File: src/rtl/imem_uart_loader.sv
// Boot loader: receives a length-prefixed image over UART (8N1), writes it into
// instruction memory word by word, then releases the core from reset.
module imem_uart_loader #(
   parameter int CLKS_PER_BIT = 868,
   parameter int ADDR_WIDTH   = 10
) (
   input  logic        clk,
   input  logic        resetn,
   input  logic        uart_rx,
   output logic        imem_we,
   output logic [31:0] imem_addr,
   output logic [31:0] imem_wdata,
   output logic        cpu_resetn,
   output logic        load_done,
   output logic        frame_err
);
   localparam int HALF = CLKS_PER_BIT / 2;
   localparam int CAP  = 1 << ADDR_WIDTH;
   localparam int CW   = $clog2(CLKS_PER_BIT);

   typedef enum logic [1:0] {RX_IDLE, RX_START, RX_DATA, RX_STOP} rx_state_t;
   typedef enum logic [2:0] {LEN_LO, LEN_HI, DATA, DONE, ERROR} ld_state_t;

   rx_state_t             rx_state, rx_next;
   ld_state_t             ld_state, ld_next;
   logic                  rx_meta, rx_sync;
   logic [CW-1:0]         clk_cnt;
   logic [2:0]            bit_idx;
   logic [7:0]            rx_byte;
   logic                  byte_valid, stop_err;
   logic                  bit_end, last_word;
   logic [7:0]            len_lo;
   logic [15:0]           len, len_in;
   logic [31:0]           word;
   logic [1:0]            byte_cnt;
   logic [ADDR_WIDTH:0]   word_idx;

   always_ff @(posedge clk or negedge resetn) begin
      if (!resetn) begin
         rx_meta <= 1'b1;
         rx_sync <= 1'b1;
      end else begin
         rx_meta <= uart_rx;
         rx_sync <= rx_meta;
      end
   end

   assign bit_end = (clk_cnt == CW'(CLKS_PER_BIT - 1));

   always_ff @(posedge clk or negedge resetn) begin
      if (!resetn) rx_state <= RX_IDLE;
      else         rx_state <= rx_next;
   end

   // Start bit is re-checked mid-bit so a short low glitch never opens a frame
   always_comb begin
      rx_next = rx_state;
      case (rx_state)
         RX_IDLE:  if (!rx_sync) rx_next = RX_START;
         RX_START: if (clk_cnt == CW'(HALF - 1)) rx_next = rx_sync ? RX_IDLE : RX_DATA;
         RX_DATA:  if (bit_end && bit_idx == 3'd7) rx_next = RX_STOP;
         RX_STOP:  if (bit_end) rx_next = RX_IDLE;
         default:  rx_next = RX_IDLE;
      endcase
   end

   always_ff @(posedge clk or negedge resetn) begin
      if (!resetn) begin
         clk_cnt    <= '0;
         bit_idx    <= '0;
         rx_byte    <= '0;
         byte_valid <= 1'b0;
         stop_err   <= 1'b0;
      end else begin
         byte_valid <= 1'b0;
         stop_err   <= 1'b0;
         if (rx_state == RX_IDLE || rx_next != rx_state || bit_end)
            clk_cnt <= '0;
         else
            clk_cnt <= clk_cnt + 1'b1;
         if (rx_state == RX_IDLE)
            bit_idx <= '0;
         if (rx_state == RX_DATA && bit_end) begin
            rx_byte <= {rx_sync, rx_byte[7:1]};
            bit_idx <= bit_idx + 3'd1;
         end
         if (rx_state == RX_STOP && bit_end) begin
            byte_valid <= rx_sync;
            stop_err   <= !rx_sync;
         end
      end
   end

   assign len_in    = {rx_byte, len_lo};
   assign last_word = (32'(word_idx) + 32'd1 == 32'(len));

   always_ff @(posedge clk or negedge resetn) begin
      if (!resetn) ld_state <= LEN_LO;
      else         ld_state <= ld_next;
   end

   // Framing errors only matter while an image is still expected
   always_comb begin
      ld_next = ld_state;
      case (ld_state)
         LEN_LO: if (byte_valid) ld_next = LEN_HI;
         LEN_HI: if (byte_valid) begin
            if (len_in == 16'd0)          ld_next = DONE;
            else if (32'(len_in) > CAP)   ld_next = ERROR;
            else                          ld_next = DATA;
         end
         DATA:    if (imem_we && last_word) ld_next = DONE;
         default: ld_next = ld_state;
      endcase
      if (stop_err && (ld_state == LEN_LO || ld_state == LEN_HI || ld_state == DATA))
         ld_next = ERROR;
   end

   always_ff @(posedge clk or negedge resetn) begin
      if (!resetn) begin
         len_lo     <= '0;
         len        <= '0;
         word       <= '0;
         byte_cnt   <= '0;
         word_idx   <= '0;
         imem_we    <= 1'b0;
         imem_addr  <= '0;
         imem_wdata <= '0;
         load_done  <= 1'b0;
         cpu_resetn <= 1'b0;
         frame_err  <= 1'b0;
      end else begin
         imem_we    <= 1'b0;
         load_done  <= (ld_next == DONE);
         cpu_resetn <= (ld_next == DONE);
         frame_err  <= frame_err | (ld_next == ERROR);
         if (ld_state == LEN_LO && byte_valid) len_lo <= rx_byte;
         if (ld_state == LEN_HI && byte_valid) len <= len_in;
         if (ld_state == DATA && byte_valid) begin
            word     <= {rx_byte, word[31:8]};
            byte_cnt <= byte_cnt + 2'd1;
            if (byte_cnt == 2'd3) begin
               imem_we    <= 1'b1;
               imem_wdata <= {rx_byte, word[31:8]};
               imem_addr  <= {{(30 - ADDR_WIDTH){1'b0}}, word_idx[ADDR_WIDTH-1:0], 2'b00};
            end
         end
         if (imem_we) word_idx <= word_idx + 1'b1;
      end
   end
endmodule

File: config.mk
export PLATFORM = ihp-sg13g2
export DESIGN_NAME = imem_uart_loader
export DESIGN_NICKNAME = d
export VERILOG_FILES = /design/src/rtl/imem_uart_loader.sv
export SDC_FILE = /design/constraint.sdc
export NUM_CORES = 1
export LEC_CHECK = 0
export BUFFER_PORTS_ARGS = -buffer_cell sg13g2_buf_2
export CORE_UTILIZATION = 30
export CTS_CLUSTER_SIZE = 5
export DETAILED_ROUTE_END_ITERATION = 7
export GPL_ROUTABILITY_DRIVEN = 0
export HOLD_SLACK_MARGIN = 0.03
export PLACE_DENSITY = 0.46
export SYNTH_ARGS = -nofsm -noshare
export SYNTH_HDL_FRONTEND = slang
export SYNTH_SLANG_ARGS = --single-unit
File: constraint.sdc
create_clock -name clk -period 1.9 [get_ports clk]
set_clock_uncertainty 0.2 [all_clocks]
set_input_delay 0 -clock clk [delete_from_list [all_inputs] [get_ports clk]]
set_output_delay 0 -clock clk [all_outputs]
set_load 0.02 [all_outputs]
### Yosys cells after proc, flatten, opt, wreduce, memory -nomap -nowiden

Index checks and enable logic that the tools add are counted.

* order comparisons: 1
* equal/unequal tests: 13
* reductions and logical operators: 18
* bitwise operators: 1
* muxes and demuxes: 20
* add/sub/neg operators: 5

Operators by type and width (count)
* 3-bit two-way mux: 8
* 12-bit by 16-bit == test with 1-bit output: 1
* 16-bit by 11-bit > comparator with 1-bit output (second input constant): 1
* 16-bit zero test: 1
* 11-bit by 1-bit adder with 12-bit output (second input constant): 1
* 11-bit by 1-bit adder with 11-bit output (second input constant): 1
* 10-bit by 1-bit adder with 10-bit output (second input constant): 1
* 10-bit == test (second input constant): 1
* 10-bit by 9-bit == test with 1-bit output (second input constant): 1
* 10-bit two-way mux: 1
* 2-bit two-way mux: 5
* 3-bit one-hot mux with 3 select lines: 1
* 1-bit logical AND: 8
* 2-bit one-hot mux with 4 select lines: 1
* 2-bit == test (second input constant): 3
* 3-bit by 2-bit == test with 1-bit output (second input constant): 2
* 3-bit == test (second input constant): 2
* 1-bit logical OR: 4
* 1-bit two-way mux: 4
* 3-bit by 1-bit adder with 3-bit output (second input constant): 1
* 3-bit by 1-bit == test with 1-bit output (second input constant): 1
* 3-bit zero test: 1
* 2-bit by 1-bit adder with 2-bit output (second input constant): 1
* 2-bit by 1-bit == test with 1-bit output (second input constant): 1
* other kinds (6): 6

* flip-flop bits (word level): 144
* output and inout bits: 68
* logic and storage cells: 77

### Depth between registers and ports, before layout

Gate-level depths: netlist of run 1.

* word-level depth: 8
* gate-level depth with buffers: 8

### Worst setup path after synthesis of run 1

No wires, ideal clock.

* kind: reg2reg
* start point: register word_idx[2]
* end point: register ld_state[0]
* period minus slack after synthesis: 1.353 ns
* stages on the path, launching flop included: 8
* data required time: 1.575 ns
* buffers on the path: 1
* data arrival time: 1.028 ns
* setup slack: 0.547 ns
* library setup time: 0.125 ns
* path through: dfrbpq_1 buf_8 nand4_1 nor2_2 nand3_1 a221oi_1 nand4_1 a21oi_1

* word-level cells in the longest chain between the ends: 6

RTL lines
* start, declared: RTL line 36 `logic [ADDR_WIDTH:0] word_idx;`
* start signal, assigned: RTL line 148 `if (imem_we) word_idx <= word_idx + 1'b1;`
* 11-bit by 1-bit adder with 12-bit output: RTL line 95 `assign last_word = (32'(word_idx) + 32'd1 == 32'(len));`
* 12-bit by 16-bit == test with 1-bit output: RTL line 95
* 1-bit logical AND: RTL line 112 `DATA: if (imem_we && last_word) ld_next = DONE;`
* 3-bit two-way mux: RTL line 112
* 3-bit one-hot mux with 3 select lines: RTL line 105 `case (ld_state)`
* 3-bit two-way mux: RTL line 115 `if (stop_err && (ld_state == LEN_LO || ld_state == LEN_HI || ld_state == DATA))`
* named net ld_next[0]: RTL line 25 `ld_state_t ld_state, ld_next;`
* end signal, assigned: RTL line 99 `else ld_state <= ld_next;`
* end, declared: RTL line 25

The timed path passes the listed nets, and every way through them passes these cells.
A chain may end at the register's enable or synchronous reset.

### Final worst setup path of run 1

* start point: register word_idx[1]
* end point: register ld_state[0]

The elaborated chain is that of the path after synthesis.

==> results.cfg, run 1 <==
[sta]
drv_fanout = 1
rsz0062_at_grt = no
post-route-period-util = 0.8973
fin_setup_tns_ns = 0
setup_viol = 0
fin_crit_ns = 1.705
slew_headroom = 0.8799
timing.final.max_slew_violations = 0
worstMarginPinSlew_ns = 0.3011
hold_violations = 0
fmax_mhz = 586.6

[setup_path]
arrival_ns = 1.74
cp.buffers_inverters = 0
end_kind = register
cp_cell_sequence = nand4_1, nor2_2, nand3_1, a221oi_1, nand4_1, a21oi_1
cp_top_family = simple AND/OR/NAND/NOR gates
worstPathRequired_ns = 1.93
slowest_delay_ns = 0.30
crit_top_cell = nand4_1
critical_path_class = register to register
cp-start-kind = register
critPathMaxFanout = 8
crit_slowest_cell = nand4_1

[hold_path]
hold_path.class = register to register

[die]
initial_core_util = 0.3079
io_pins = 71
coreArea_um2 = 35030
fp.dieArea_um2 = 50450
rows = 49
tap_cells = 0
die_width_um = 224.6
dieHeight_um = 224.6

[cells_and_area]
nNetsFinal = 593
drive_gt1_frac = 0.1695
antenna_cells = 0
syn_to_final_growth_pct = 19.18
final_cells = 596

[synth]
seq_area_frac_synth = 0.6177
synth_xor_area_frac = 0.04037
synth_compound_area_frac = 0.02170
synthDistinctLibCells = 32
synthSimpleGateAreaFrac = 0.09437
synthesis.area_um2 = 10790
yosys_warnings = 1
ys_ff_latch = 136
synth_comb_area_leader = multiplexers
avgSynthCellArea_um2 = 22.71
synthMuxAreaShare = 0.1736
netlist_instances = 475

[place]
dp_hpwl_um = 13140
io_buffers = 48
place_inst = 535

[power]
vdd_drop_max_uv = 4994
leakage_nw = 1474
p_per_area_nw_per_um2 = 597.0
p_total_mw = 7.675

[grt]
antenna_found_initial = 0
first_global_vias = 4078
grt.overflow.total = 0
grt_usage = 0.04977
grt_pass1_wl_um = 28890
grt_max_degree = 17

[clocking]
numCtsBuffers = 49
cts_setup_buffers = 0
htree_levels = 5
clockRootBuffer = buf_8
cts_sinks = 136
cts_resized = 0
clk_pin_slew_worst_paths_ns = 0.03
cts_tree = built
clock_path_buffers = 3
holdBufCountCts = 4
clkLatencyLatePin_ns = 0.36

[drt]
metal4_length_um = 147
wl_per_cell_um = 30.39
vias = 3590
drt_wl_total_um = 18110
ant_nets = 0
drc_errors = 0
viasPerCell = 6.023
metal3_wirelength_um = 8234
drt-metal2-wl_um = 9731
drt_iter0_drc = 105
drt_pass1_iterations = 4

[job]
max_cap_viol_count = 0

[outcome]
status = finished, violations left
violations = fanout limit
cells by family after synthesis:
family / Yosys count
flip-flops: 136
AND/OR/NAND/NOR: 112
multiplexers: 101
buffers and inverters: 71
XOR/XNOR: 30
AO/OA/AOI/OAI: 24
other: 1
state kept, by name (all words and copies together) (netlist names):
register,cells
load_done,1
len_lo,8
rx_byte,8
stop_err,1
byte_valid,1
bit_idx,3
word,24
rx_sync,1
rx_meta,1
imem_addr,10
imem_we,1
word_idx,11
byte_cnt,2
imem_wdata,32
ld_state,3
len,16
frame_err,1
rx_state,2
clk_cnt,10
stage by stage:
step	hold WS [ns]	util	cell area (um^2)	setup WS, ns
after global routing	0.08744	0.3670	12860	0.04550
after floorplan	-0.1492	-	10940	0.5469
after global placement	-0.08515	0.3209	11240	0.3058
final	0.08091	0.3670	12860	0.1951
after CTS	0.07886	0.3670	12860	0.1756
after detailed placement	-0.08596	0.3209	11240	0.2122
worst register-to-register path, stage by stage (launching register included):
cell and delay, ns:
dfrbpq_1 0.27, nand4_1 0.30, nor2_2 0.19, nand3_1 0.11, a221oi_1 0.16, nand4_1 0.23, a21oi_1 0.13
layout by cell type, fill, tap and decap left out, drive strengths merged, types with 2 or more instances in the layout:
cell         synthesis  routed
nor3                 7       7
or2                  5       5
a221oi               2       2
buf                 54     142
mux4                 2       2
mux2                99      99
and4                 2       2
inv                 17      25
nand3               12      12
o21ai                8       8
xor2                10      10
and2                 5       5
nand2               16      16
dlygate4sd3          0       4
xnor2               20      20
nand4                6       6
tielo                1      22
nand2b               7       7
dfrbpq             136     136
and3                 4       4
a21oi               12      12
nor2                26      26
nand3b               4       4
nor2b                8       8
nor4                 8       8
synth_stat cells, drive strengths merged:
library cell | instances | area, um^2
and3 | 4 | 50.80
nand3 | 12 | 108.9
nand2 | 16 | 116.1
a221oi | 2 | 29.03
mux2 | 99 | 1796
nand4 | 6 | 65.32
nor2b | 8 | 72.58
xnor2 | 20 | 290.3
or2 | 5 | 45.36
or4 | 1 | 14.52
nand2b | 7 | 63.50
a21oi | 12 | 108.9
and4 | 2 | 29.03
dfrbpq | 136 | 6662
inv | 17 | 92.53
a21o | 1 | 12.70
nor2 | 26 | 192.3
nor4 | 8 | 87.09
xor2 | 10 | 145.2
o21ai | 8 | 72.58
buf | 54 | 464.5
mux4 | 2 | 76.20
or3 | 1 | 12.70
a22oi | 1 | 10.85
nand3b | 4 | 50.80
and2 | 5 | 45.36
nor3 | 7 | 63.50
tielo | 1 | 7.258
power breakdown:
group	total, mW	internal (mW)	switching (mW)
Clock	3.53	2.50	1.03
Combinational	0.152	0.0568	0.0952
Sequential	3.99	3.96	0.0331
Total	7.67	6.52	1.16
final cells by class:
cell class	count	area (um^2)
Timing Repair Buffer	97	832.8
Clock inverter	8	43.55
Clock buffer	49	1504
Multi-Input combinational cell	267	3560
Fill cell	2146	22170
Sequential cell	136	6662
Inverter	17	92.53
Tie cell	22	159.7
layer usage:
| metal | vias up | share of wire | GRT usage |
|---|---|---|---|
| Metal3 | 34 | 0.45 | 0.08215 |
| Metal5 | - | 0 | 0 |
| Metal4 | 0 | 0.0081 | 0 |
| Metal1 | 1929 | - | - |
| Metal2 | 1627 | 0.54 | 0.1209 |
worst paths after layout:
| kind | slack, ns | depth (start not counted) | end | start |
|---|---|---|---|---|
| max | 0.20 | 6 | ld_state[0]$_DFF_PN0_ | word_idx[1]$_DFFE_PN0P_ |
| min | 0.08 | 2 | imem_addr[2]$_DFFE_PN0P_ | imem_addr[2]$_DFFE_PN0P_ |
| max reg2reg | 0.20 | 6 | ld_state[0]$_DFF_PN0_ | word_idx[1]$_DFFE_PN0P_ |
| min reg2reg | 0.08 | 2 | imem_addr[2]$_DFFE_PN0P_ | imem_addr[2]$_DFFE_PN0P_ |
| max in group asynchronous | 0.82 | 5 | imem_addr[7]$_DFFE_PN0P_ | resetn |
| min in group asynchronous | 0.18 | 3 | ld_state[1]$_DFF_PN0_ | resetn |
(Power assumes the default switching activity.)
==> run 2: changes to the inputs <==
ABC_AREA = 1   (was default)
==> results.cfg, run 2 <==
[sta]
worstMarginPinSlew_ns = 0.2486
fmax_mhz = 556.1
drv_fanout = 1
hold_violations = 0
slew_headroom = 0.9009
fin_ws_ns = 0.1016
post-route-period-util = 0.9465
hold_ws_ns = 0.07347
fin_crit_ns = 1.798
timing.final.max_slew_violations = 0
fin_setup_tns_ns = 0
setup_viol = 0

[synth]
synthSimpleGateAreaFrac = 0.1835
yosysMostFrequentCell = dfrbpq_1
synthDistinctLibCells = 29
synth_ff_type = dfrbpq_1
ys_ff_latch = 136
synth_xor_area_frac = 0.01482
avgSynthCellArea_um2 = 16.83
yosys_warnings = 1
netlist_instances = 640
synthMuxAreaShare = 0.01348
synthesis.area_um2 = 10770
synth_comb_area_leader = simple AND/OR/NAND/NOR gates
seq_area_frac_synth = 0.6186
synth_compound_area_frac = 0.09468
synth_area_leaders = dfrbpq_1 62%, nand2_1 8.6%, o21ai_1 7.0%
synth_commonest_cells = 136 x dfrbpq_1, 127 x nand2_1, 83 x o21ai_1
synth_top_area_share = 0.6186
yosys.area.top_type = dfrbpq_1

[die]
fp.dieArea_um2 = 50390
io_pins = 71
rows = 49
die_width_um = 224.5
initial_core_util = 0.3075
tap_cells = 0
dieHeight_um = 224.5
coreArea_um2 = 35030

[grt]
grt_pass1_wl_um = 30000
grt_max_degree = 17
grt_usage = 0.05091
first_global_vias = 4678
antenna_found_initial = 0
grt.overflow.total = 0

[drt]
wl_per_cell_um = 23.53
ant_nets = 0
vias = 4364
drt-metal2-wl_um = 10210
metal3_wirelength_um = 8190
drt_pass1_iterations = 4
drt_wl_total_um = 18610
drc_errors = 0
drt_iter0_drc = 148
viasPerCell = 5.517
metal4_length_um = 212

[cells_and_area]
nNetsFinal = 788
regMostFlops = imem_wdata
final_cell_mix = 135 x dfrbpq_1, 127 x nand2_1, 83 x o21ai_1
largest_reg_flops = 32
reg_top3 = imem_wdata (32), word (24), len (16)
nFillCells = 2222
final_common_cell = dfrbpq_1
syn_to_final_growth_pct = 21.90
drive_gt1_frac = 0.1542
antenna_cells = 0

[clocking]
numCtsBuffers = 49
clkLatencyLatePin_ns = 0.37
clockRootBuffer = buf_8
cts_tree = built
clk_pin_slew_worst_paths_ns = 0.02
htree_levels = 5
cts_sinks = 136
clock_path_buffers = 3

[hold_path]
hold_path.class = register to register
hold_start = byte_cnt[1]$_DFFE_PN0P_

[setup_path]
end_kind = register
arrival_ns = 1.85
critPathMaxFanout = 4
critical_path_class = register to register
cp-start-kind = register
crit_slowest_cell = dfrbpq_1
crit_top_cell = nand2_2
slowest_delay_ns = 0.19
worstPathRequired_ns = 1.95
cp_cell_sequence = nand3_1, nor3_2, nand4_1, buf_2, nor2_2, nand3_1, xnor2_1, nor2_2, nand3_1, nand2_2, nand2_2, nand2_2, nand2_2
startpoint = word_idx[2]$_DFFE_PN0P_
r2r-start = word_idx[2]$_DFFE_PN0P_

[power]
vdd_drop_max_uv = 6879
cell_internal_pwr_mw = 6.497
p_total_mw = 7.641
p_clk_frac = 0.462
power_frac_seq = 0.520
switching_share = 0.1496
combPwrFrac = 0.018
p_per_area_nw_per_um2 = 582.0
leakage_nw = 1442
power_switching_mw = 1.143

[outcome]
violations = fanout limit
status = finished, violations left

[place]
dp_slack_ns = 0.09476
io_buffers = 48
dp_hpwl_um = 13980

[job]
max_cap_viol_count = 0
run 2: changes by cell type after synthesis, moves of 12 or more:
cell     delta
a21oi_1    +16
inv_1      +57
mux2_1     -91
nand2_1   +111
nor2_1     +29
o21ai_1    +75
xnor2_1    -12
run 2: timing repair:
| item | in CTS | in global routing |
|---|---|---|
| hold buffers | 4 | 0 |
| resized for setup | 0 | 3 |
| hold endpoints to repair | 38 | 0 |
| setup endpoints to repair | 0 | 3 |
| setup buffers | 0 | 5 |
run 2: final timing paths:
check                                                  end  slack (ns)  cells after the start
worst max-delay path                   frame_err$_DFF_PN0_        0.10                     13
worst min-delay path               byte_cnt[1]$_DFFE_PN0P_        0.07                      1
worst max register to register         frame_err$_DFF_PN0_        0.10                     13
worst min register to register     byte_cnt[1]$_DFFE_PN0P_        0.07                      1
max in group asynchronous       imem_wdata[13]$_DFFE_PN0P_        0.78                      5
min in group asynchronous                rx_sync$_DFF_PN1_        0.18                      3
run 2: cell type report:
cell class	instances	area (um^2)	share of cell area
sequential	136	6664	0.5076
multi-input combinational	379	3300	0.2514
inverter	76	428.2	0.03261
clock inverter	8	43.55	0.003317
tie	22	159.7	0.01216
clock buffer	49	1504	0.1146
timing repair buffer	121	1029	0.07836
run 2: critical path, delay by kind of cell (launching register included):
kind	cells	cell delay, ns
flops	1	0.19
xor+xnor	1	0.12
simple gates	11	1.04
buf+inv	1	0.13
run 2: logic make-up after synthesis:
family / count (synthesis)
simple gates: 248
flops: 136
buf+inv: 124
compound gates: 112
xor+xnor: 11
mux: 8
other cells: 1
run 2: routing by layer:
| layer | vias up | part of all wire | global-route usage |
|---|---|---|---|
| Metal5 | - | 0 | 0 |
| Metal3 | 37 | 0.44 | 0.08135 |
| Metal4 | 0 | 0.011 | 0.0006071 |
| Metal2 | 1907 | 0.55 | 0.1265 |
| Metal1 | 2420 | - | - |
run 2: through the flow:
stage,cell area (um^2),instances,utilization
after global placement,11470,725,0.3275
after floorplan,10920,661,-
after global routing,13130,791,0.3748
final,13130,791,0.3748
after CTS,13090,786,0.3736
after detailed placement,11470,725,0.3275
run 2: power groups by stage:
stage | Clock (mW) | Combinational (mW) | Sequential [mW]
3_5_place_dp | 0 | 0.135 | 4.01
3_3_place_gp | 0 | 0.132 | 4.00
4_1_cts | 3.58 | 0.142 | 3.97
5_1_grt | 3.73 | 0.161 | 3.98
2_1_floorplan | 0 | 0.0804 | 4.00
6_report | 3.53 | 0.140 | 3.97
==> run 3: changes to the inputs <==
--- a/config.mk
+++ b/config.mk
@@ -14,4 +14,5 @@
 export HOLD_SLACK_MARGIN = 0.03
 export PLACE_DENSITY = 0.46
+export REMOVE_ABC_BUFFERS = 1
 export SYNTH_ARGS = -nofsm -noshare
 export SYNTH_HDL_FRONTEND = slang
==> constraint.sdc (replaced) <==
create_clock -name clk -period 1.9 [get_ports clk]
set_clock_uncertainty 0.2 [all_clocks]
set_input_delay 0.285 -clock clk [delete_from_list [all_inputs] [get_ports clk]]
set_output_delay 0.285 -clock clk [all_outputs]
set_load 0.02 [all_outputs]
==> results.cfg, run 3 (same netlist as run 2, synthesis figures left out) <==
[outcome]
status = finished, violations left
violations = fanout limit

[drt]
ant_nets = 0
viasPerCell = 5.639
drt_wl_total_um = 18410
drt_pass1_iterations = 4
drt_iter0_drc = 144
wl_per_cell_um = 23.48
drc_errors = 0
vias = 4421

[sta]
fin_setup_tns_ns = 0
setup_viol = 0
hold_ws_ns = 0.07657
hold_violations = 0
fin_crit_ns = 1.744
fmax_mhz = 573.4
worstMarginPinSlew_ns = 0.2306
slew_headroom = 0.9081
post-route-period-util = 0.9179
rsz0062_at_grt = no
timing.final.max_slew_violations = 0
drv_fanout = 1

[cells_and_area]
antenna_cells = 0
final_common_cell = dfrbpq_1
register_area_um2 = 6662
final_util = 0.3727
nFillCells = 2244
largest_reg_flops = 32
multi_input_area_um2 = 3311
drive_gt1_frac = 0.1531
reg_top3 = imem_wdata (32), word (24), len (16)
final_cell_mix = 136 x dfrbpq_1, 127 x nand2_1, 83 x o21ai_1
syn_to_final_growth_pct = 21.21
regMostFlops = imem_wdata
final_area_um2 = 13050
final_cells = 784
nNetsFinal = 781

[grt]
antenna_found_initial = 0
grt_usage = 0.05076
grt_pass1_wl_um = 29960
grt.overflow.total = 0
first_global_vias = 4690
grt_max_degree = 17

[clocking]
clkLatencyLatePin_ns = 0.37
clockRootBuffer = buf_8
clock_path_buffers = 3
htree_levels = 5
cts_sinks = 136
numCtsBuffers = 49
cts_tree = built
clk_pin_slew_worst_paths_ns = 0.02

[setup_path]
arrival_ns = 1.80
critical_path_class = register to register
r2r-start = word_idx[1]$_DFFE_PN0P_
critPathMaxFanout = 5
rrSetupSlack_ns = 0.16
ff2ff_path_depth = 14
end_kind = register
worstPathRequired_ns = 1.95
cp-start-kind = register
r2r_end = frame_err$_DFF_PN0_

[hold_path]
whs_path_depth = 1
hold_start = byte_cnt[1]$_DFFE_PN0P_
holdPathEnd = byte_cnt[1]$_DFFE_PN0P_
hold_path.class = register to register

[place]
io_buffers = 48
place_inst = 723
dp_hpwl_um = 13620
placed_area_um2 = 11450

[power]
vdd_drop_max_uv = 9300
leakage_nw = 1441
p_per_area_nw_per_um2 = 586.2

[die]
initial_core_util = 0.3075
dieHeight_um = 224.5
fp.dieArea_um2 = 50390
tap_cells = 0
rows = 49
coreArea_um2 = 35030
die_width_um = 224.5
io_pins = 71

[job]
max_cap_viol_count = 0
[run 3: timing repair]
action,CTS,global route
resized for setup,0,2
setup endpoints to repair,0,3
hold endpoints to repair,2,0
setup buffers,0,2
hold buffers,2,0
[run 3: report_power, final]
part	switching [mW]	internal [mW]
registers	0.0246	3.95
clock network	1.04	2.50
logic	0.0958	0.0402
[run 3: per-layer routing]
layer,global-route usage,wire length (um),vias to the layer above
Metal1,-,-,2401
Metal2,0.1248,9914,1989
Metal3,0.08262,8336,31
Metal4,0,157,0
Metal5,0,0,-
[run 3: area by class of cell]
type	count	share of cell area
tie	22	0.01223
sequential	136	0.5104
clock inverter	8	0.003336
inverter	76	0.03280
multi-input combinational	379	0.2536
clock buffer	49	0.1152
timing repair buffer	114	0.07241
[run 3: how the worst max path moves through the flow]
stage                            startpoint                         to  cells past startpoint
floorplan              byte_valid$_DFF_PN0_  imem_wdata[0]$_DFFE_PN0P_                      5
global placement    word_idx[1]$_DFFE_PN0P_        frame_err$_DFF_PN0_                     12
detailed placement  word_idx[1]$_DFFE_PN0P_        frame_err$_DFF_PN0_                     13
CTS                 word_idx[1]$_DFFE_PN0P_        frame_err$_DFF_PN0_                     13
global route        word_idx[1]$_DFFE_PN0P_        frame_err$_DFF_PN0_                     15
finish              word_idx[1]$_DFFE_PN0P_        frame_err$_DFF_PN0_                     14
[run 3: stage by stage]
| stage | total power, mW | setup WS (ns) |
|---|---|---|
| finish | 7.653 | 0.1561 |
| global route | 7.886 | 0.0001907 |
| CTS | 7.709 | 0.06092 |
| detailed placement | 4.138 | 0.07992 |
| global placement | 4.134 | 0.1797 |
| floorplan | 4.071 | -1.404 |
[run 3: critical path: stages (launching register included)]
cell and delay, ns:
dfrbpq_1 0.22, nand3_1 0.14, nor3_2 0.14, nand4_1 0.13, buf_2 0.12, nor2_2 0.09, nand3_1 0.15, nand2_2 0.08
nand2_2 0.05, nand2_2 0.03, nand3_1 0.10, nand2_2 0.06, nand2_2 0.06, nand2_2 0.04, nand2_2 0.03
